[config.mk]
export PLATFORM = ihp-sg13g2
export DESIGN_NAME = seq_display_ctrl
export DESIGN_NICKNAME = d
export VERILOG_FILES = /design/src/rtl/simon_pkg.sv /design/src/rtl/bcd_score_counter.sv /design/src/rtl/seq_display_ctrl.sv
export SDC_FILE = /design/constraint.sdc
export NUM_CORES = 1
export LEC_CHECK = 0
export BUFFER_PORTS_ARGS = -buffer_cell sg13g2_buf_2
export CORE_MARGIN = 24
export CORE_UTILIZATION = 53
export DETAILED_ROUTE_END_ITERATION = 7
export GPL_TIMING_DRIVEN = 0
export PLACE_DENSITY = 0.84
export SLEW_MARGIN = 20
export SYNTH_ARGS = -nofsm -noshare
export SYNTH_HDL_FRONTEND = slang
export SYNTH_SLANG_ARGS = --single-unit
[constraint.sdc]
create_clock -name clk -period 1.4 [get_ports clk]
set_input_delay 0.07 -clock clk [delete_from_list [all_inputs] [get_ports clk]]
set_output_delay 0.07 -clock clk [all_outputs]
set_load 0.05 [all_outputs]
[src/rtl/simon_pkg.sv]
// -----------------------------------------------------------------------------
// simon_pkg
// Shared types and constants for the Simon display path.
//   disp_state_t : playback sequencer states (IDLE..DONE)
//   DIGIT_BLANK  : code the sevenSeg decoder renders as an unlit digit
//   bcd_t        : one BCD digit
// -----------------------------------------------------------------------------
package simon_pkg;

  typedef enum logic [2:0] {
    IDLE  = 3'd0,
    FETCH = 3'd1,
    LOAD  = 3'd2,
    SHOW  = 3'd3,
    GAP   = 3'd4,
    DONE  = 3'd5
  } disp_state_t;

  localparam logic [3:0] DIGIT_BLANK = 4'hF;

  typedef logic [3:0] bcd_t;

endpackage

[src/rtl/bcd_score_counter.sv]
// -----------------------------------------------------------------------------
// bcd_score_counter
// Two-digit BCD score, 00..99, saturating at 99. Clear wins over increment.
// Ports:
//   clk, reset_n : clock, asynchronous active-low reset (score -> 00)
//   inc          : add one to the score
//   clr          : force the score to 00
//   tens, ones   : registered BCD digits
// -----------------------------------------------------------------------------
module bcd_score_counter
  import simon_pkg::*;
(
  input  logic clk,
  input  logic reset_n,
  input  logic inc,
  input  logic clr,
  output bcd_t tens,
  output bcd_t ones
);

  // Returns {tens, ones} after one increment, holding at 99.
  function automatic logic [7:0] bcd_sat_inc(input bcd_t t, input bcd_t o);
    logic [7:0] r;
    if (t == 4'd9 && o == 4'd9)
      r = {t, o};
    else if (o == 4'd9)
      r = {t + 4'd1, 4'd0};
    else
      r = {t, o + 4'd1};
    return r;
  endfunction

  always_ff @(posedge clk or negedge reset_n) begin
    if (!reset_n) begin
      tens <= 4'd0;
      ones <= 4'd0;
    end else if (clr) begin
      tens <= 4'd0;
      ones <= 4'd0;
    end else if (inc) begin
      {tens, ones} <= bcd_sat_inc(tens, ones);
    end
  end

endmodule

[src/rtl/seq_display_ctrl.sv]
// -----------------------------------------------------------------------------
// seq_display_ctrl
// Plays the stored Simon sequence on the seven-segment digit: each digit is
// fetched from the sequence RAM, shown for ON_CYCLES, then blanked for
// OFF_CYCLES. Also hosts the two-digit BCD player score.
//
// Optional build macro SEQ_ABORT_EN: adds an 'abort' input that returns a
// running playback to IDLE (blank, not busy, no done pulse).
//
// Ports:
//   clk, reset_n          : clock, asynchronous active-low reset
//   start                 : one-cycle pulse, accepted only in IDLE
//   seq_len               : digits to play, clipped to MAX_LEN, sampled on start
//   abort                 : (SEQ_ABORT_EN only) cancel playback
//   mem_addr / mem_data   : sequence RAM address / data (data one clock later)
//   busy                  : high from accepted start until DONE completes
//   done                  : one-cycle pulse at the end of playback
//   digit_code            : to sevenSeg decoder, 4'hF = blank
//   score_inc, score_clr  : score controls (clear wins)
//   score_tens, score_ones: BCD score digits
// -----------------------------------------------------------------------------
module seq_display_ctrl
  import simon_pkg::*;
#(
  parameter int ON_CYCLES  = 25000000,
  parameter int OFF_CYCLES = 12500000,
  parameter int MAX_LEN    = 16,
  parameter int ADDR_W     = 4
) (
  input  logic              clk,
  input  logic              reset_n,
  input  logic              start,
  input  logic [ADDR_W:0]   seq_len,
`ifdef SEQ_ABORT_EN
  input  logic              abort,
`endif
  output logic [ADDR_W-1:0] mem_addr,
  input  logic [3:0]        mem_data,
  output logic              busy,
  output logic              done,
  output logic [3:0]        digit_code,
  input  logic              score_inc,
  input  logic              score_clr,
  output bcd_t              score_tens,
  output bcd_t              score_ones
);

  localparam int TIMER_MAX = (ON_CYCLES > OFF_CYCLES) ? ON_CYCLES : OFF_CYCLES;
  localparam int TIMER_W   = (TIMER_MAX < 2) ? 1 : $clog2(TIMER_MAX);

  localparam logic [TIMER_W-1:0] ON_LAST  = TIMER_W'(ON_CYCLES - 1);
  localparam logic [TIMER_W-1:0] OFF_LAST = TIMER_W'(OFF_CYCLES - 1);
  localparam logic [ADDR_W:0]    LEN_MAX  = (ADDR_W + 1)'(MAX_LEN);

  disp_state_t        state;
  logic [TIMER_W-1:0] timer;
  logic [ADDR_W:0]    idx;
  logic [ADDR_W:0]    len;
  logic [ADDR_W:0]    len_clip;
  logic [ADDR_W:0]    idx_next;
  logic               abort_req;

`ifdef SEQ_ABORT_EN
  assign abort_req = abort;
`else
  assign abort_req = 1'b0;
`endif

  assign len_clip = (seq_len > LEN_MAX) ? LEN_MAX : seq_len;
  assign idx_next = idx + 1'b1;

  // Playback sequencer. Every output is updated on the transition that
  // enters the state it belongs to, so all outputs come straight from flops.
  always_ff @(posedge clk or negedge reset_n) begin
    if (!reset_n) begin
      state      <= IDLE;
      busy       <= 1'b0;
      done       <= 1'b0;
      mem_addr   <= '0;
      digit_code <= DIGIT_BLANK;
      idx        <= '0;
      len        <= '0;
      timer      <= '0;
    end else begin
      done <= 1'b0;
      if (abort_req && state != IDLE) begin
        state      <= IDLE;
        busy       <= 1'b0;
        digit_code <= DIGIT_BLANK;
        timer      <= '0;
      end else begin
        case (state)
          IDLE: begin
            digit_code <= DIGIT_BLANK;
            if (start) begin
              len   <= len_clip;
              idx   <= '0;
              timer <= '0;
              if (len_clip == '0) begin
                // Nothing to play: address left untouched, straight to DONE.
                state <= DONE;
              end else begin
                state    <= FETCH;
                busy     <= 1'b1;
                mem_addr <= '0;
              end
            end
          end
          FETCH: state <= LOAD;
          LOAD: begin
            // RAM data for mem_addr is valid during this cycle.
            digit_code <= mem_data;
            timer      <= '0;
            state      <= SHOW;
          end
          SHOW: begin
            if (timer == ON_LAST) begin
              timer      <= '0;
              digit_code <= DIGIT_BLANK;
              state      <= GAP;
            end else begin
              timer <= timer + 1'b1;
            end
          end
          GAP: begin
            if (timer == OFF_LAST) begin
              timer <= '0;
              if (idx_next < len) begin
                // idx_next < len <= MAX_LEN <= 2**ADDR_W, so the slice is exact.
                idx      <= idx_next;
                mem_addr <= idx_next[ADDR_W-1:0];
                state    <= FETCH;
              end else begin
                state <= DONE;
              end
            end else begin
              timer <= timer + 1'b1;
            end
          end
          DONE: begin
            busy  <= 1'b0;
            done  <= 1'b1;
            state <= IDLE;
          end
          default: state <= IDLE;
        endcase
      end
    end
  end

  bcd_score_counter u_score (
    .clk     (clk),
    .reset_n (reset_n),
    .inc     (score_inc),
    .clr     (score_clr),
    .tens    (score_tens),
    .ones    (score_ones)
  );

endmodule

==> implementation parameters, run 1 <==
Parameter                              Value

Critical path
  Setup slack, reg-to-reg ... -0.15 ns
  Number of cells on the worst reg-to-reg path ... 10
  Crit Path Category ... reg2reg
  Biggest cell delay along the critical path ... ~0.22 ns
  Ordered cell list for the critical path ... nand4_1, nor4_2, nand4_1, buf_2, buf_1, nor2_2, nor2_2, nor4_2, a22oi_1, o21ai_1
  Nature of the critical path startpoint ... register
  Data arrival time of the critical path ... 1.66 ns
  Reg2reg start ... timer[19]
  Highest fanout seen on the critical path ... 6
  Cell with the biggest individual delay on the critical path ... sg13g2_dfrbpq_2
  Required time at the endpoint of the critical path ... roughly 1.5 ns
  Kind of capture point of the worst setup path ... register
  Capture point of the worst reg-to-reg path ... idx[1]

Min path
  Worst Hold Endpoint ... u_score.tens[2]
  Number of cells traversed by the worst hold path ... 2
  Min-delay worst type ... in2reg
  Min-Delay Startpoint ... score_clr

Timing
  Number of max-fanout violations in the final report ... 0
  Worst max-slew margin expressed relative to the limit ... 84.8%
  Final setup violating endpoints ... 23
  Final hold violation count ... 0
  Max Fclk ... 0.644 GHz
  Unrepaired setup endpoints after global routing ... yes
  Final Skew ... between 0.008 and 0.009 ns
  Worst Setup Slack, final ... -0.153 ns
  Final worst-path cycle share ... 111%
  Summed negative setup slack over all endpoints ... -2.25 ns
  Worst-case hold slack ... roughly 0.017 ns
  Minimum period implied by the final worst setup slack ... ~1.6 ns
  Tightest Pin Transition ... roughly 0.38 ns
  Slew Limit Fails ... 0

CTS
  Clock sink count ... 56
  Worst-skew pair later-pin latency ... ~0.24 ns
  Maximum root-to-sink buffer count ... 2
  TritonCTS clock tree ... built
  Worst-path clk slew ... ~0.050 ns
  Root buf cell ... sg13g2_buf_4
  Cts bufs inserted ... 9
  Maximum level of the CTS H-tree ... 3

Route
  Remaining antenna violation count ... 0
  Drt pass-1 iters ... 4
  Iteration-0 DRC count of the detailed router ... 253
  Total via count after detailed routing ... ~3.2k
  Residual DRC ... 0
  Via density ... ~6.4
  Total wirelength of the detailed-routed design ... 12500 um
  Wire length per cell after detailed routing ... about 26 um

GRT
  Antenna violations before repair ... 0
  Via count of the first global-routing pass ... ~3.0k
  Wire length of the first global-routing pass ... 18100 um
  Overflow left after global routing ... 0
  Global routing usage summed across all routing layers ... under 10%
  Pin count of the biggest net entering global routing ... 9

Logic synthesis
  Flops & latches, synth ... 56
  Gate count after technology mapping ... approximately 360
  Sequential cell area fraction in the yosys report ... 49.3%
  Largest cells by area after synthesis ... sg13g2_dfrbpq_1, sg13g2_o21ai_1, sg13g2_nor2_1
  Post-synthesis cell area ... around 5600 um2
  Synth top area share ... slightly below 50%
  Syn Nets ... 372
  Yosys cell types ... 35
  Cell accounting for the most synthesized area ... sg13g2_dfrbpq_1
  Number of warnings reported in the yosys synthesis log ... 1
  Mean instance size in the synthesized netlist ... roughly 16 um2
  Top FF cell, synth ... sg13g2_dfrbpq_1

Die
  I/O pin total ... 32
  Core ar. ... around 10000 um2
  Die span in x ... 151 um
  Count of standard-cell rows ... 26
  Die area ... 22700 um2
  Starting density of the core ... about 55%
  TAP cells ... 0
  Die Ht ... roughly 150 um

Status
  Run status ... complete, but fails checks
  Violated checks ... setup timing

Place
  HPWL after detailed placement ... around 8000 um
  Number of buffer cells added on primary ports ... 31
  Last weighted congestion value of the routability-driven placer ... 0.492

Cells and area
  Number of diodes ... 0
  Layout Nets ... around 510
  Layout area overhead ... 26.9%
  Fraction of final layout cells with drive strength greater than 1 ... between 20% and 30%
  # fillers ... between 400 and 500

Pwr
  Leakage power ... 236 nW
  Worst IR Drop VDD ... between 0.003 and 0.004 V
  Total power divided by cell area ... around 380 nW/um2

Flow run
  Number of max-cap violations ... 0
synthesized netlist by cell type (2+ instances only):
library cell	instances
sg13g2_a21oi_1	16
sg13g2_a221oi_1	2
sg13g2_a22oi_1	14
sg13g2_and2_1	17
sg13g2_and3_1	6
sg13g2_buf_1	5
sg13g2_buf_2	3
sg13g2_buf_4	2
sg13g2_dfrbpq_1	56
sg13g2_inv_1	19
sg13g2_nand2_1	36
sg13g2_nand2b_1	11
sg13g2_nand3_1	19
sg13g2_nand3b_1	3
sg13g2_nand4_1	10
sg13g2_nor2_1	37
sg13g2_nor2_2	2
sg13g2_nor2b_1	3
sg13g2_nor2b_2	2
sg13g2_nor3_1	11
sg13g2_nor4_1	6
sg13g2_o21ai_1	39
sg13g2_or2_1	7
sg13g2_xnor2_1	9
sg13g2_xor2_1	13
how the worst max path moves through the flow:
stage | to | slack (ns) | startpoint
3_3_place_gp | timer[14] | -0.26 | timer[0]
2_1_floorplan | timer[17] | 0.03 | timer[0]
4_1_cts | idx[2] | -0.02 | idx[2]
6_report | idx[1] | -0.15 | timer[19]
5_1_grt | idx[1] | -0.30 | timer[18]
3_5_place_dp | mem_addr[2] | -0.36 | idx[0]
worst max-delay path: cells and delay by family (launching register included):
family	cells	cell delay (ns)
AND/OR/NAND/NOR	6	0.85
flip-flops	1	0.22
buffers and inverters	2	0.21
AO/OA/AOI/OAI	2	0.15
cell families after synthesis:
kind of cell	Yosys count	share of synthesized area [%]
AND/OR/NAND/NOR	178	28.7
AO/OA/AOI/OAI	72	12.4
flip-flops	56	49.3
buffers and inverters	29	3.52
XOR/XNOR	22	5.73
multiplexers	1	0.326
layout make-up:
| class | instances | area (um2) | area share [%] |
|---|---|---|---|
| Inverter | 19 | 107 | 1.51 |
| Sequential cell | 56 | 2780 | 39.3 |
| Clock buffer | 9 | 131 | 1.85 |
| Buffer | 8 | 96.2 | 1.36 |
| Multi-Input combinational cell | 273 | 2750 | 38.9 |
| Timing Repair Buffer | 124 | 1200 | 17.0 |
flip-flops by register name (all words and copies together) (netlist names):
| name | flops |
|---|---|
| digit_code | 4 |
| u_score.tens | 4 |
| busy | 1 |
| mem_addr | 4 |
| idx | 5 |
| timer | 25 |
| state | 3 |
| u_score.ones | 4 |
| done | 1 |
| len | 5 |
power by group:
| group | switching (mW) | internal [mW] | total (mW) |
|---|---|---|---|
| clock network | 0.326 | 0.237 | 0.564 |
| logic | 0.0430 | 0.0192 | 0.0622 |
| registers | 0.00350 | 2.08 | 2.08 |
| total | 0.373 | 2.33 | 2.70 |
routing by layer:
| metal | up-vias | global-route usage [%] | routed length [um] |
|---|---|---|---|
| Metal5 | - | 0 | 0 |
| Metal4 | 0 | 0.329 | 875 |
| Metal3 | 154 | 10.7 | 5060 |
| Metal2 | 1451 | 18.0 | 6550 |
| Metal1 | 1546 | - | - |
what timing repair did:
| action | in CTS | in global routing |
|---|---|---|
| pin swaps | 19 | 35 |
| hold buffers | 0 | 0 |
| gates cloned | 0 | 0 |
| setup buffers | 28 | 47 |
| setup endpoints to repair | 36 | 35 |
| gates resized for setup | 46 | 37 |
placed cells by master (no fill, tap or decap), types with 4 or more instances in the layout:
master           count
sg13g2_nand3_1      19
sg13g2_buf_1        72
sg13g2_buf_8        11
sg13g2_xnor2_1       9
sg13g2_inv_1        17
sg13g2_nand4_1      10
sg13g2_or2_1         7
sg13g2_and3_1        5
sg13g2_nor2_1       31
sg13g2_o21ai_1      39
sg13g2_buf_2        41
sg13g2_nor2_2        8
sg13g2_xor2_1       13
sg13g2_buf_4        16
sg13g2_nand2_1      34
sg13g2_a21oi_2       5
sg13g2_nor3_1        8
sg13g2_nor4_2        4
sg13g2_dfrbpq_1     37
sg13g2_nand2b_1     10
sg13g2_nor3_2        4
sg13g2_a21oi_1      11
sg13g2_dfrbpq_2     19
sg13g2_a22oi_1      14
sg13g2_and2_1       15
stage by stage:
| step | worst slack, ns | instances | cell area [um2] | power, mW | util [%] |
|---|---|---|---|---|---|
| global route | -0.304 | 489 | 7070 | 2.76 | 70.3 |
| detailed placement | -0.356 | 408 | 5990 | 2.17 | 59.6 |
| floorplan | 0.0341 | 358 | 5570 | 2.12 | - |
| CTS | -0.0215 | 444 | 6550 | 2.71 | 65.2 |
| finish | -0.153 | 489 | 7070 | 2.70 | 70.3 |
| global placement | -0.263 | 389 | 5850 | 2.16 | 58.2 |
Note: power is estimated with default switching activity, not from simulation.
==> run 2, diff against run 1 <==
--- a/config.mk
+++ b/config.mk
@@ -6,11 +6,12 @@
 export NUM_CORES = 1
 export LEC_CHECK = 0
 export BUFFER_PORTS_ARGS = -buffer_cell sg13g2_buf_2
+export CAP_MARGIN = 25
 export CORE_MARGIN = 24
 export CORE_UTILIZATION = 53
 export DETAILED_ROUTE_END_ITERATION = 7
 export GPL_TIMING_DRIVEN = 0
-export PLACE_DENSITY = 0.84
+export PLACE_DENSITY = 0.77
 export SLEW_MARGIN = 20
 export SYNTH_ARGS = -nofsm -noshare
 export SYNTH_HDL_FRONTEND = slang
==> implementation parameters, run 2 (synthesized netlist as in run 1, its figures left out) <==
Parameter                              Value

Cells and area
  Most common library cell in the layout ignoring fill and taps ... sg13g2_buf_1
  Largest registers ... timer: 25 flops, idx: 5 flops, len: 5 flops
  Number of diodes ... 0
  # fillers ... 450
  Post-route cell area ... 7060 um2
  Layout Nets ... ~510
  Fraction of final layout cells with drive strength greater than 1 ... between 20% and 30%
  Layout area overhead ... 26.7%
  Max reg flops ... 25
  Commonest non-fill, non-tap cells in the layout ... sg13g2_buf_1, sg13g2_buf_2, sg13g2_o21ai_1, sg13g2_dfrbpq_1, sg13g2_nor2_1
  Non-filler instance count after layout ... 491
  Register with the highest flop count ... timer

GRT
  Global routing usage summed across all routing layers ... ~6.6%
  Metal2 usage in global routing ... about 17%
  Antenna violations before repair ... 0
  Overflow left after global routing ... 0
  Pin count of the biggest net entering global routing ... 9
  GRT Max-Usage Layer ... Metal2
  Via count of the first global-routing pass ... 2791
  Wire length of the first global-routing pass ... ~17000 um
  GR Layer Usage Metal3 ... about a tenth
  Metal4 usage in global routing ... 0%

Die
  TAP cells ... 0
  Die area ... between 20000 and 25000 um2
  Die span in x ... approximately 150 um
  I/O pin total ... 32
  Die Ht ... ~150 um
  Core ar. ... ~10000 um2
  Starting density of the core ... between 50% and 60%
  Count of standard-cell rows ... 26

Place
  DP Area ... 6000 um2
  Placed instance count ... 409
  Last weighted congestion value of the routability-driven placer ... 0.509
  Number of buffer cells added on primary ports ... 31
  Worst setup slack before clock tree synthesis ... -0.392 ns
  HPWL after detailed placement ... 7550 um

Pwr
  Total power divided by cell area ... slightly below 400 nW/um2
  Worst IR Drop VDD ... 0.00317 V
  Leakage power ... 235 nW

Timing
  Slew Limit Fails ... 0
  Number of max-fanout violations in the final report ... 0
  Worst max-slew margin expressed relative to the limit ... a little under nine tenths
  Worst Setup Slack, final ... -0.113 ns
  Unrepaired setup endpoints after global routing ... yes
  Max Fclk ... roughly 0.66 GHz
  Final worst-path cycle share ... 108%
  Tightest Pin Transition ... between 0.3 and 0.4 ns
  Final Skew ... ~0.005 ns
  Final hold violation count ... 0
  Minimum period implied by the final worst setup slack ... between 1.5 and 2 ns
  Final setup violating endpoints ... 17
  Worst-case hold slack ... 0.0183 ns

CTS
  Cts bufs inserted ... 9
  Worst-skew pair later-pin latency ... 0.24 ns
  Maximum root-to-sink buffer count ... 2
  TritonCTS clock tree ... built
  Clock sink count ... 56
  Root buf cell ... sg13g2_buf_4
  Maximum level of the CTS H-tree ... 3
  Worst-path clk slew ... ~0.050 ns

Critical path
  Setup slack, reg-to-reg ... -0.11 ns
  Highest fanout seen on the critical path ... 4
  Ordered cell list for the critical path ... nand4_1, nor4_2, nand4_1, buf_2, buf_2, nand2_2, nand3_1, buf_2, o21ai_1
  Most common cell on crit path ... sg13g2_buf_2
  Biggest cell delay along the critical path ... about 0.21 ns
  Nature of the critical path startpoint ... register
  Cell with the biggest individual delay on the critical path ... sg13g2_dfrbpq_2
  Kind of capture point of the worst setup path ... register
  Crit Path Category ... reg2reg
  Required time at the endpoint of the critical path ... 1.50 ns
  Data arrival time of the critical path ... around 1.6 ns

Route
  Total wirelength of the detailed-routed design ... between 10000 and 15000 um
  Wire length per cell after detailed routing ... between 20 and 25 um
  Via density ... slightly above 6
  Iteration-0 DRC count of the detailed router ... 247
  Remaining antenna violation count ... 0
  Total via count after detailed routing ... approximately 3.1k
  Residual DRC ... 0
  Drt pass-1 iters ... 4

Status
  Run status ... complete, but fails checks
  Violated checks ... setup timing

Flow run
  Number of max-cap violations ... 0

Min path
  Min-delay worst type ... in2reg
==> run 2: cell count changes in the layout (fill, tap and decap cells not counted), moves of 2 or more <==
cell,before,now
sg13g2_buf_1,72,74
sg13g2_buf_2,41,43
sg13g2_buf_4,16,13
sg13g2_buf_8,11,9
sg13g2_dfrbpq_1,37,34
sg13g2_dfrbpq_2,19,22
sg13g2_dlygate4sd3_1,0,4
sg13g2_nand2_1,34,30
sg13g2_nand2_2,2,6
==> run 2: worst paths after layout <==
path | from | endpoint | depth (start not counted)
worst max-delay path | timer[20] | mem_addr[1] | 9
worst min-delay path | seq_len[3] | len[3] | 3
worst max register to register | timer[20] | mem_addr[1] | 9
worst min register to register | timer[0] | timer[0] | 1
max in group asynchronous | reset_n | u_score.ones[0] | 4
min in group asynchronous | reset_n | state[0] | 3
==> run 2: final cells by class <==
type / instances / area, um2 / area share [%]
Sequential cell: 56 / 2780 / 39.4
Multi-Input combinational cell: 273 / 2770 / 39.3
Timing Repair Buffer: 127 / 1200 / 17.0
Clock buffer: 9 / 131 / 1.85
Inverter: 19 / 105 / 1.49
Buffer: 7 / 61.7 / 0.874
==> run 2: worst max-delay path, delay by kind of cell (launching register included) <==
family	cells	cell delay, ns
DFF	1	0.21
and+or+nand+nor	5	0.73
AOI/OAI and AO/OA	1	0.09
buffers and inverters	3	0.34
==> run 2: what timing repair did <==
action,in CTS,in global routing
gates resized for setup,32,54
setup endpoints to repair,36,37
hold buffers,1,3
setup buffers,28,45
pin swaps,17,47
hold endpoints to repair,1,6
==> run 2: per-layer routing <==
metal,routed length [um],vias to the layer above,part of all wire (%)
Metal2,5700,1378,50
Metal3,5080,120,45
Metal1,-,1555,-
Metal5,0,-,0
Metal4,623,0,5.5
==> run 2: where the power goes <==
| group | total [mW] | switching [mW] | internal, mW |
|---|---|---|---|
| Combinational | 0.0701 | 0.0446 | 0.0255 |
| Sequential | 2.08 | 0.00383 | 2.08 |
| Clock | 0.567 | 0.329 | 0.237 |
==> run 2: stage by stage <==
step | TNS (ns) | util, % | total power, mW
after detailed placement | -8.29 | 59.7 | 2.17
after floorplan | 0 | - | 2.12
final | -0.940 | 70.2 | 2.72
after CTS | -0.0560 | 64.4 | 2.72
after global placement | -5.76 | 58.2 | 2.16
after global routing | -2.46 | 70.2 | 2.79
==> run 3, diff against run 2 <==
--- a/config.mk
+++ b/config.mk
@@ -8,10 +8,10 @@
 export BUFFER_PORTS_ARGS = -buffer_cell sg13g2_buf_2
 export CAP_MARGIN = 25
 export CORE_MARGIN = 24
-export CORE_UTILIZATION = 53
+export CORE_UTILIZATION = 60
 export DETAILED_ROUTE_END_ITERATION = 7
 export GPL_TIMING_DRIVEN = 0
-export PLACE_DENSITY = 0.77
+export PLACE_DENSITY = 0.83
 export SLEW_MARGIN = 20
 export SYNTH_ARGS = -nofsm -noshare
 export SYNTH_HDL_FRONTEND = slang
==> constraint.sdc (replaced) <==
create_clock -name clk -period 1.95 [get_ports clk]
set_input_delay 0.0975 -clock clk [delete_from_list [all_inputs] [get_ports clk]]
set_output_delay 0.0975 -clock clk [all_outputs]
set_load 0.05 [all_outputs]
==> implementation parameters, run 3 (synthesized netlist as in run 1, its figures left out) <==
Parameter                              Value

Min path
  Min-delay worst type ... in2reg
  Number of cells traversed by the worst hold path ... 2
  Min-Delay Startpoint ... score_clr
  Worst Hold Endpoint ... u_score.tens[3]

Cells and area
  Number of diodes ... 0
  Most common library cell in the layout ignoring fill and taps ... sg13g2_dfrbpq_1
  Post-layout utilization of the core ... a little over two thirds
  Register with the highest flop count ... timer
  Post-route cell area ... between 6000 and 7000 um2
  # fillers ... 426
  Max reg flops ... 25
  Commonest non-fill, non-tap cells in the layout ... sg13g2_dfrbpq_1, sg13g2_o21ai_1, sg13g2_nor2_1, sg13g2_nand2_1, sg13g2_buf_2
  Layout Nets ... 434
  Fraction of final layout cells with drive strength greater than 1 ... a little over an eighth
  Largest registers ... timer: 25 flops, idx: 5 flops, len: 5 flops
  Layout area overhead ... 10.1%

Route
  WL Metal2 ... 5200 um
  Remaining antenna violation count ... 0
  Total via count after detailed routing ... ~2.7k
  Iteration-0 DRC count of the detailed router ... between 200 and 250
  Drt pass-1 iters ... 4
  Residual DRC ... 0
  Detailed-routed wire length on Metal4 ... 346 um
  WL Metal3 ... roughly 4500 um
  Wire length per cell after detailed routing ... between 20 and 25 um
  Via density ... 6.49
  Total wirelength of the detailed-routed design ... 10100 um

Flow run
  Number of max-cap violations ... 0

CTS
  Number of buffers added to fix hold violations after cts ... 0
  Maximum root-to-sink buffer count ... 2
  Clock sink count ... 56
  Cts bufs inserted ... 9
  Maximum level of the CTS H-tree ... 3
  TritonCTS clock tree ... built
  Root buf cell ... sg13g2_buf_4
  Worst-skew pair later-pin latency ... 0.23 ns
  Worst-path clk slew ... about 0.050 ns

Timing
  Summed negative setup slack over all endpoints ... 0 ns
  Final worst-path cycle share ... about 91%
  Slew Limit Fails ... 0
  Max Fclk ... between 0.5 and 0.6 GHz
  Final setup violating endpoints ... 0
  Final hold violation count ... 0
  Worst-case hold slack ... 0.0432 ns
  Worst max-slew margin expressed relative to the limit ... about four fifths
  Worst Setup Slack, final ... ~0.18 ns
  Minimum period implied by the final worst setup slack ... roughly 1.8 ns
  Tightest Pin Transition ... between 0.4 and 0.5 ns
  Unrepaired setup endpoints after global routing ... no
  Number of max-fanout violations in the final report ... 0
  Final Skew ... about 0.0052 ns

Die
  I/O pin total ... 32
  Die Ht ... roughly 140 um
  TAP cells ... 0
  Count of standard-cell rows ... 24
  Starting density of the core ... roughly 64%
  Die area ... approximately 21000 um2
  Die span in x ... around 140 um
  Core ar. ... ~8700 um2

Place
  Last weighted congestion value of the routability-driven placer ... roughly 0.5
  HPWL after detailed placement ... between 7000 and 8000 um
  Worst setup slack before clock tree synthesis ... ~0.17 ns
  DP Area ... 5990 um2
  Number of buffer cells added on primary ports ... 31

Critical path
  Kind of capture point of the worst setup path ... register
  Crit Path Category ... reg2reg
  Number of cells on the worst reg-to-reg path ... 11
  Nature of the critical path startpoint ... register
  Delay-heaviest family, CP ... simple AND/OR/NAND/NOR gates
  Capture point of the worst reg-to-reg path ... idx[3]
  Ordered cell list for the critical path ... buf_4, buf_1, nand3_1, xor2_1, nor2_1, a21oi_1, and2_1, nand2b_1, nand3_1, buf_4, o21ai_1
  Data arrival time of the critical path ... between 1.5 and 2 ns
  Reg2reg start ... idx[2]
  Number of buffer and inverter stages on the critical path ... 3
  Required time at the endpoint of the critical path ... between 2 and 2.5 ns
  Cell with the biggest individual delay on the critical path ... sg13g2_nand3_1
  Setup slack, reg-to-reg ... ~0.18 ns
  Highest fanout seen on the critical path ... 8
  Biggest cell delay along the critical path ... approximately 0.22 ns

GRT
  Wire length of the first global-routing pass ... around 16000 um
  Pin count of the biggest net entering global routing ... 9
  Overflow left after global routing ... 0
  Metal2 usage in global routing ... between 15 and 20%
  Global routing usage summed across all routing layers ... 6.54%
  GR Layer Usage Metal3 ... about a tenth
  Via count of the first global-routing pass ... roughly 2.7k
  Antenna violations before repair ... 0
  GRT Max-Usage Layer ... Metal2
  Metal4 usage in global routing ... 0%

Status
  Run status ... completed

Pwr
  Internal cell power ... approximately 1.7 mW
  Worst IR Drop VDD ... 0.00401 V
  Proportion of power drawn by flip-flops and latches ... between 70% and 80%
  Total net switching power ... about 0.27 mW
  Part of the power in the clock network ... between 20% and 30%
  Leakage power ... 188 nW
  Total power divided by cell area ... 316 nW/um2
  Switching part of the total power ... between 10 and 15%
  Comb pwr share ... 2.3%
run 3: power groups by stage:
stage / clock network (mW) / logic, mW / registers, mW
2_1_floorplan: 0 / 0.00458 / 1.52
3_3_place_gp: 0 / 0.0383 / 1.51
3_5_place_dp: 0 / 0.0449 / 1.51
4_1_cts: 0.419 / 0.0448 / 1.49
5_1_grt: 0.453 / 0.0489 / 1.49
6_report: 0.407 / 0.0442 / 1.49
run 3: worst max-delay path by stage:
stage	from	endpoint	cells after the start
6_report	idx[2]	idx[3]	11
5_1_grt	idx[2]	mem_addr[3]	11
4_1_cts	idx[2]	idx[2]	10
3_5_place_dp	idx[2]	idx[2]	10
3_3_place_gp	timer[0]	timer[6]	6
2_1_floorplan	timer[0]	timer[17]	8
run 3: cell type report:
cell class,count,area [um2],share of cell area [%]
clock buffer,9,131,2.13
buffer,10,92.5,1.51
multi-input combinational,273,2630,42.9
inverter,19,103,1.69
timing repair buffer,51,434,7.07
sequential,56,2740,44.7
run 3: metal layers:
layer   up-vias  part of all wire (%)
Metal1     1404                     -
Metal2     1233                    52
Metal3       75                    45
Metal4        2                   3.4
Metal5        -                 0.040
run 3: metrics by stage:
step	std cells	power [mW]
after floorplan	358	1.52
after global placement	389	1.55
after detailed placement	408	1.56
after CTS	417	1.95
after global routing	418	1.99
final	418	1.94
run 3: timing repair:
action	CTS	global route
resized for setup	0	0
endpoints found under the setup margin	0	4
setup buffers	0	1
